**config.mk**
```make
export PLATFORM = ihp-sg13g2
export DESIGN_NAME = fsm_job_arbiter
export DESIGN_NICKNAME = d
export VERILOG_FILES = /design/src/rtl/fsm_job_pkg.sv /design/src/rtl/fsm_job_arbiter_rr_pick.sv /design/src/rtl/fsm_job_arbiter.sv
export SDC_FILE = /design/constraint.sdc
export NUM_CORES = 1
export LEC_CHECK = 0
export BUFFER_PORTS_ARGS = -buffer_cell sg13g2_buf_2
export CELL_PAD_IN_SITES_DETAIL_PLACEMENT = 1
export CELL_PAD_IN_SITES_GLOBAL_PLACEMENT = 2
export CORE_MARGIN = 20
export CORE_UTILIZATION = 40
export DETAILED_ROUTE_END_ITERATION = 16
export PLACE_DENSITY = 0.86
export SETUP_SLACK_MARGIN = 0.05
export SLEW_MARGIN = 20
export SYNTH_ARGS = -nofsm -noshare
export SYNTH_HDL_FRONTEND = slang
export SYNTH_HIERARCHICAL = 1
export SYNTH_SLANG_ARGS = --single-unit
```
**constraint.sdc**
```tcl
create_clock -name clk -period 1.9 [get_ports clk]
set_input_delay 0.285 -clock clk [delete_from_list [all_inputs] [get_ports clk]]
set_output_delay 0.285 -clock clk [all_outputs]
set_load 0.01 [all_outputs]
```
**src/rtl/fsm_job_pkg.sv**
```systemverilog
// fsm_job_pkg: state encoding and default timeout
// shared by the job arbiter and its picker.
package fsm_job_pkg;

    typedef enum logic [2:0] {
        ST_IDLE  = 3'd0,
        ST_START = 3'd1,
        ST_WAIT  = 3'd2,
        ST_DONE  = 3'd3,
        ST_DRAIN = 3'd4
    } state_t;

    localparam int TIMEOUT_DEF = 64;

endpackage

```
**src/rtl/fsm_job_arbiter_rr_pick.sv**
```systemverilog
// rr_pick: combinational round-robin selector, first set
// request at or after rr_ptr, wrapping modulo N_REQ.
module rr_pick
    import fsm_job_pkg::*;
#(
    parameter int N_REQ = 4,
    parameter int IW    = $clog2(N_REQ)
) (
    input  logic [N_REQ-1:0] req,
    input  logic [IW-1:0]    rr_ptr,
    output logic [IW-1:0]    grant_idx,
    output logic             any_req
);

    logic [IW:0] w_pos;

    always_comb begin
        grant_idx = '0;
        any_req   = 1'b0;
        w_pos     = '0;
        // scan offsets high to low so the nearest set bit wins
        for (int k = N_REQ - 1; k >= 0; k--) begin
            w_pos = {1'b0, rr_ptr} + (IW+1)'(k);
            if (w_pos >= (IW+1)'(N_REQ))
                w_pos = w_pos - (IW+1)'(N_REQ);
            if (req[w_pos[IW-1:0]]) begin
                grant_idx = w_pos[IW-1:0];
                any_req   = 1'b1;
            end
        end
    end

endmodule

```
**src/rtl/fsm_job_arbiter.sv**
```systemverilog
// fsm_job_arbiter: shares one start/done control FSM among
// N_REQ requesters with round-robin grant and timeout.
module fsm_job_arbiter
    import fsm_job_pkg::*;
#(
    parameter int N_REQ   = 4,
    parameter int TIMEOUT = TIMEOUT_DEF,
    parameter int TW      = 8
) (
    input  logic                     clk,
    input  logic                     rst_n,
    input  logic [N_REQ-1:0]         req,
    output logic [N_REQ-1:0]         ack,
    output logic [N_REQ-1:0]         err,
    output logic                     fsm_start,
    input  logic                     fsm_done,
    output logic                     busy,
    output logic [$clog2(N_REQ)-1:0] owner
);

    localparam int IW = $clog2(N_REQ);

    state_t           r_state;
    logic [IW-1:0]    r_owner;
    logic [IW-1:0]    r_ptr;
    logic [TW-1:0]    r_cnt;
    logic             r_to;
    logic [N_REQ-1:0] r_ack;
    logic [N_REQ-1:0] r_err;
    logic             r_start;
    logic             r_busy;
    logic [IW-1:0]    w_idx;
    logic             w_any;

    rr_pick #(
        .N_REQ (N_REQ),
        .IW    (IW)
    ) u_pick (
        .req       (req),
        .rr_ptr    (r_ptr),
        .grant_idx (w_idx),
        .any_req   (w_any)
    );

    always_ff @(posedge clk or negedge rst_n) begin
        if (!rst_n) begin
            r_state <= ST_IDLE;
            r_owner <= '0;
            r_ptr   <= '0;
            r_cnt   <= '0;
            r_to    <= 1'b0;
            r_ack   <= '0;
            r_err   <= '0;
            r_start <= 1'b0;
            r_busy  <= 1'b0;
        end else begin
            r_ack   <= '0;
            r_err   <= '0;
            r_start <= 1'b0;
            unique case (r_state)
                ST_IDLE: begin
                    // a done still high from an earlier job must not start a new one
                    if (w_any && !fsm_done) begin
                        r_owner <= w_idx;
                        r_busy  <= 1'b1;
                        r_state <= ST_START;
                    end
                end
                ST_START: begin
                    r_start <= 1'b1;
                    r_cnt   <= '0;
                    r_to    <= 1'b0;
                    r_state <= ST_WAIT;
                end
                ST_WAIT: begin
                    r_cnt <= r_cnt + 1'b1;
                    if (fsm_done) begin
                        r_state <= ST_DONE;
                    end else if (r_cnt == TW'(TIMEOUT - 1)) begin
                        r_to    <= 1'b1;
                        r_state <= ST_DONE;
                    end
                end
                ST_DONE: begin
                    if (r_to)
                        r_err[r_owner] <= 1'b1;
                    else
                        r_ack[r_owner] <= 1'b1;
                    r_ptr <= (r_owner == IW'(N_REQ - 1)) ? '0
                                                         : r_owner + 1'b1;
                    r_state <= ST_DRAIN;
                end
                ST_DRAIN: begin
                    if (!fsm_done) begin
                        r_busy  <= 1'b0;
                        r_state <= ST_IDLE;
                    end
                end
                default: r_state <= ST_IDLE;
            endcase
        end
    end

    assign ack       = r_ack;
    assign err       = r_err;
    assign fsm_start = r_start;
    assign busy      = r_busy;
    assign owner     = r_owner;

endmodule
```
==> results of run 1 <==
==> metrics by stage <==
stage                     power [uW]  util [%]  area, um^2  std cells
after global routing            1700      47.3        2560        164
after floorplan                 1260         -        2290        135
after detailed placement        1410      45.8        2480        157
after global placement          1390      45.8        2480        157
final                           1610      47.3        2560        164
after CTS                       1620      47.3        2560        164
==> worst reg2reg max path: stages, from the launching register on <==
cell and delay (ps):
dfrbpq_1 270, and4_2 270, nand2_1 100, or4_1 220
o21ai_1 100
==> final timing paths <==
path                               start      to  slack, ps  cells past startpoint
worst max register to register  r_cnt[0]    r_to        810                      4
worst max-delay path            r_cnt[0]    r_to        810                      4
worst min-delay path                busy    busy        290                      2
worst min register to register      busy    busy        290                      2
min in group asynchronous          rst_n    busy        330                      1
max in group asynchronous          rst_n  err[2]       1130                      3
==> report_power, final <==
group / total [uW] / switching [uW] / internal [uW]
sequential: 1010 / 103 / 907
clock: 213 / 112 / 100
combinational: 385 / 220 / 165
==> cells in the final DEF, fill, tap and decap left out, drive strengths merged, types with 5 or more instances in the layout <==
cell    synthesis  layout
nand2b          6       6
buf             4      31
nor2           10      10
nand2          16      16
nor3            8       8
o21ai          15      15
nor2b           5       5
inv             8      10
dfrbpq         26      26
a21oi          10      10
nand3           5       5
==> flip-flops by register name, summed over array words and instances (netlist names) <==
signal / count
r_cnt: 8
ack: 4
busy: 1
r_to: 1
r_ptr: 2
fsm_start: 1
owner: 2
r_state: 3
err: 4
==> layer usage <==
layer | share of wire [%] | routed length, um | vias up | track usage [%]
Metal5 | 0.099 | 4 | - | 0
Metal4 | 1.0 | 41 | 2 | 0
Metal3 | 46 | 1860 | 14 | 7.16
Metal2 | 53 | 2150 | 494 | 10.9
Metal1 | - | - | 549 | -
==> cell type report <==
type / count / area [um^2] / area share [%]
timing repair buffer: 26 / 223 / 8.71
clock buffer: 5 / 72.6 / 2.83
sequential: 26 / 1270 / 49.7
inverter: 8 / 43.5 / 1.70
clock inverter: 2 / 10.9 / 0.425
multi-input combinational: 97 / 938 / 36.6
==> kinds of logic after synthesis <==
family | count (synthesis)
muxes | 3
DFF | 26
AOI/OAI and AO/OA | 33
xor gates and xnor gates | 1
buffers and inverters | 12
and+or+nand+nor | 60
==> metrics.txt, run 1 <==
Fmax achieved=0.919 GHz; Die ar.=13400 um^2; Clk Latency, worst-skew pair=190 ps; Starting DRT DRC Count=32; Crit path arrival time=1150 ps; Root Buffer=buf_4; DRC Markers=0; clock buffer depth=2; gpl congestion=0.527; drt pass-1 iters=4; setup ws final=811 ps; total CTS buffers=5; top-count cell post-synth=dfrbpq_1; CP required=1960 ps; Die Height=116 um; n_taps=0; mux cell area share after synthesis=2.38%; first-pass GRT wire length=6740 um; final hold slack=291 ps; number of global-route vias before repair=1117; fraction of final layout cells with drive strength greater than 1=17.7%; maximum vdd drop=0.00370 V; largest net degree at the start of global routing=9; Clock Sinks=26; Placeable Area=5410 um^2; # rows=19; kind of critical path=flop to flop; Synth top area share=55.7%; Cell Pwr Density=628 nW/um^2; post-CTS sizing=0; worst-margin pin slew=270 ps; status=complete, no violations; Main synth FF type=dfrbpq_1; I/O pin cnt=19; relative slew slack=89.2%; setup TNS=0 ps; main combinational cell family by area after synthesis=simple AND/OR/NAND/NOR gates; crit path launch type=flop; CTS tree=done; RSZ-0062 raised after global routing=false; register area share after synthesis=55.7%; clk slew on worst S/H paths=50 ps; XOR/XNOR Fraction of Synth Area=0.634%; WP buf/inv=0; Synth area leaders=dfrbpq_1 56%, o21ai_1 5.9%, nand2_1 4.8%; max-slew violations=0; fillcell total=385; DR vias=1059; dpl hpwl=3110 um; slowest stage cell, crit path=dfrbpq_1; WL per Instance=24.7 um; fin crit period=1090 ps; Final #Nets=171; Cell Area, Synth=2290 um^2; Yosys cell types=27; worst min-delay path class=flop to flop; via density per instance=6.46; syn nets=142; area share of and/or/nand/nor cells after synthesis=23.7%; Hold Buf Count CTS=0; Global Route Usage Sum=4.40%; Post-synth top cells=26 x dfrbpq_1, 15 x nand2_1, 15 x o21ai_1; CP max stage delay=270 ps; Ant. Diodes=0; Synth Area per Inst=16.9 um^2; WL final=4060 um; Die Wd=116 um; Compound-Gate Fraction of Synth Area=14.3%; setup bufs post-CTS=0; Max Clock Skew=6.00 ps; FF+latch count, synth=26; CP top delay family=simple AND/OR/NAND/NOR gates; crit-path cells=and4_2 -> nand2_1 -> or4_1 -> o21ai_1; CP Max Fanout=8; Setup violations, final=0; leakage=0.171 uW; I/O Buffers=18; GRT overflow=0; initial antenna violation count=0; Final ANT Viol Nets=0; dominant cell type by area after synthesis=dfrbpq_1; Mapped Cells=135; Initial Utilization=42.3%; max-fanout violation count=0; Hold Vio Cnt, Final=0; H-Tree Depth=2; Final Cycle Share=57.3%; P&R area growth vs syn=12.0%; Max Cap Violations=0; Synth warnings=4; Place WS=822 ps; critical path capture point type=flop
Power figures use the tool's default switching activity.
==> inputs of run 2 (changes only) <==
Settings changed: CORE_UTILIZATION 40 to 37, PLACE_DENSITY 0.86 to 0.8.
Clock period 1.9 ns to 1.1 ns, I/O delays scaled along.
==> metrics.txt, run 2 (synthesis gave the netlist of run 1 again) <==
via density per instance=6.39 (-1.0%); Combinational Power Share=25.6% (+1.7 points); n_taps=0 (unchanged); max-slew violations=0 (unchanged); post-route cell area=2600 um^2 (+1.3%); WL per Instance=24.7 um (about the same); CP max stage delay=240 ps (-30 ps); dpl cell area=2510 um^2 (+1.2%); # rows=20 (+1); Final ANT Viol Nets=0 (unchanged); CP required=1180 ps (-780 ps); critical path capture point type=flop; fin crit period=979 ps (-110 ps); Power Internal=2050 uW (+75%); Final Cycle Share=89.0% (+32 points); Cell Pwr Density=1090 nW/um^2 (+73%); P&R area growth vs syn=13.5%; first-pass GRT wire length=6820 um (+1.2%); initial antenna violation count=0 (unchanged); Clock Sinks=26 (unchanged); Placeable Area=5910 um^2 (+9.3%); total CTS buffers=5 (unchanged); H-Tree Depth=2 (unchanged); relative slew slack=90.5% (+1.3 points); worst-margin pin slew=238 ps (-32.3 ps); most common cell after layout, fill and taps aside=dfrbpq_1; Root Buffer=buf_4; WL final=4160 um (+2.5%); Hold Vio Cnt, Final=0 (unchanged); setup ws final=121 ps (-690 ps); worst min-delay path class=input pin to flop; CP Max Fanout=5 (-3); Max Cap Violations=0 (unchanged); switching fraction of total power=27.3% (+0.22 points); Die ar.=14100 um^2 (+5.3%); WP buf/inv=0 (unchanged); fraction of final layout cells with drive strength greater than 1=18.5% (+0.77 points); Die Height=119 um (+2.6%); Starting DRT DRC Count=36 (+13%); Psw=769 uW (+77%); drt pass-1 iters=4 (unchanged); Largest register FFs=8 (unchanged); status=complete, no violations; Seq pwr share=61.1% (-1.7 points); Place WS=125 ps (-697 ps); crit path launch type=flop; Clk Latency, worst-skew pair=200 ps (about the same); maximum vdd drop=0.00496 V (+34%); largest net degree at the start of global routing=9 (unchanged); commonest cells after routing, fill and taps aside=25 x dfrbpq_1, 19 x buf_2, 15 x nand2_1, 15 x o21ai_1, 11 x buf_1; max-fanout violation count=0 (unchanged); leakage=0.202 uW (+18%); dpl hpwl=3190 um (+2.5%); slowest stage cell, crit path=dfrbpq_1; clk slew on worst S/H paths=50 ps (about the same); DR vias=1074 (+1.4%); clock buffer depth=2 (unchanged); Max Clock Skew=7.93 ps (+1.93 ps); Total Power=2820 uW (+75%); Ant. Diodes=0 (unchanged); Setup violations, final=0 (unchanged); I/O pin cnt=19 (unchanged); number of global-route vias before repair=1125 (+0.72%); Util after Layout=43.9% (-3.4 points); CTS tree=done; I/O Buffers=18 (unchanged); GRT overflow=0 (unchanged); power share of the clock group=13.2% (about the same); crit-path cells=and4_2 -> and4_2 -> a21o_1 -> nand3_1; kind of critical path=flop to flop; Final #Nets=175 (+2.3%); setup TNS=0 ps (unchanged); Initial Utilization=38.7% (-3.6 points); CP most frequent cell=and4_2; Die Wd=119 um (+2.6%); DRC Markers=0 (unchanged); RSZ-0062 raised after global routing=false; Fmax achieved=1.02 GHz (+11%); CP top delay family=simple AND/OR/NAND/NOR gates; Global Route Usage Sum=4.37% (-0.029 points); Hold Buf Count CTS=0 (unchanged); gpl congestion=0.496 (-5.9%); fillcell total=424 (+10%); Crit path arrival time=1060 ps (-90 ps); Reg with most FFs=r_cnt
==> run 2: cell count changes in the layout (fill, tap and decap cells not counted) <==
cell,before,now
buf_1,7,11
dfrbpq_1,26,25
dfrbpq_2,0,1
nor2b_1,5,4
nor2b_2,0,1
==> run 2: per-stage QoR <==
stage | std cells | hold WS, ps
6_report | 168 | 175
5_1_grt | 168 | 174
4_1_cts | 168 | 165
3_5_place_dp | 161 | 276
3_3_place_gp | 161 | 271
2_1_floorplan | 135 | 262
==> run 2: power by group through the flow <==
stage | combinational [uW] | clock (uW) | sequential [uW]
2_1_floorplan | 479 | 0 | 1700
6_report | 722 | 374 | 1720
3_5_place_dp | 723 | 0 | 1740
5_1_grt | 812 | 421 | 1750
3_3_place_gp | 695 | 0 | 1730
4_1_cts | 725 | 386 | 1720
==> run 2: layer usage <==
metal,vias to the layer above,wire (um),global-route usage [%]
Metal5,-,0,0
Metal1,557,-,-
Metal4,0,84,0
Metal3,25,1870,6.88
Metal2,492,2200,11.2
==> run 2: final cells by class <==
| class | instances | area (um^2) | share of cell area [%] |
|---|---|---|---|
| clock buffer | 5 | 72.6 | 2.80 |
| inverter | 8 | 43.5 | 1.68 |
| multi-input combinational | 97 | 942 | 36.3 |
| clock inverter | 2 | 10.9 | 0.419 |
| sequential | 26 | 1280 | 49.1 |
| timing repair buffer | 30 | 252 | 9.71 |
==> run 2: path summary, 6_finish.rpt <==
| check | from | end | slack (ps) | depth (start not counted) |
|---|---|---|---|---|
| max in group asynchronous | rst_n | r_state[0] | 610 | 2 |
| max reg2reg | r_state[1] | r_cnt[7] | 120 | 4 |
| max | r_state[1] | r_cnt[7] | 120 | 4 |
| min reg2reg | busy | busy | 290 | 2 |
| min in group asynchronous | rst_n | r_to | 180 | 1 |
| min | fsm_done | r_state[2] | 170 | 3 |
==> run 2: repair_timing <==
action | CTS | global route
setup buffers | 0 | 0
endpoints found under the hold margin | 0 | 0
endpoints found under the setup margin | 0 | 4
resized for setup | 0 | 2
==> run 2: worst min-delay path, delay by kind of cell <==
kind	cells	cell delay, ps
simple gates	2	100
buf+inv	1	80
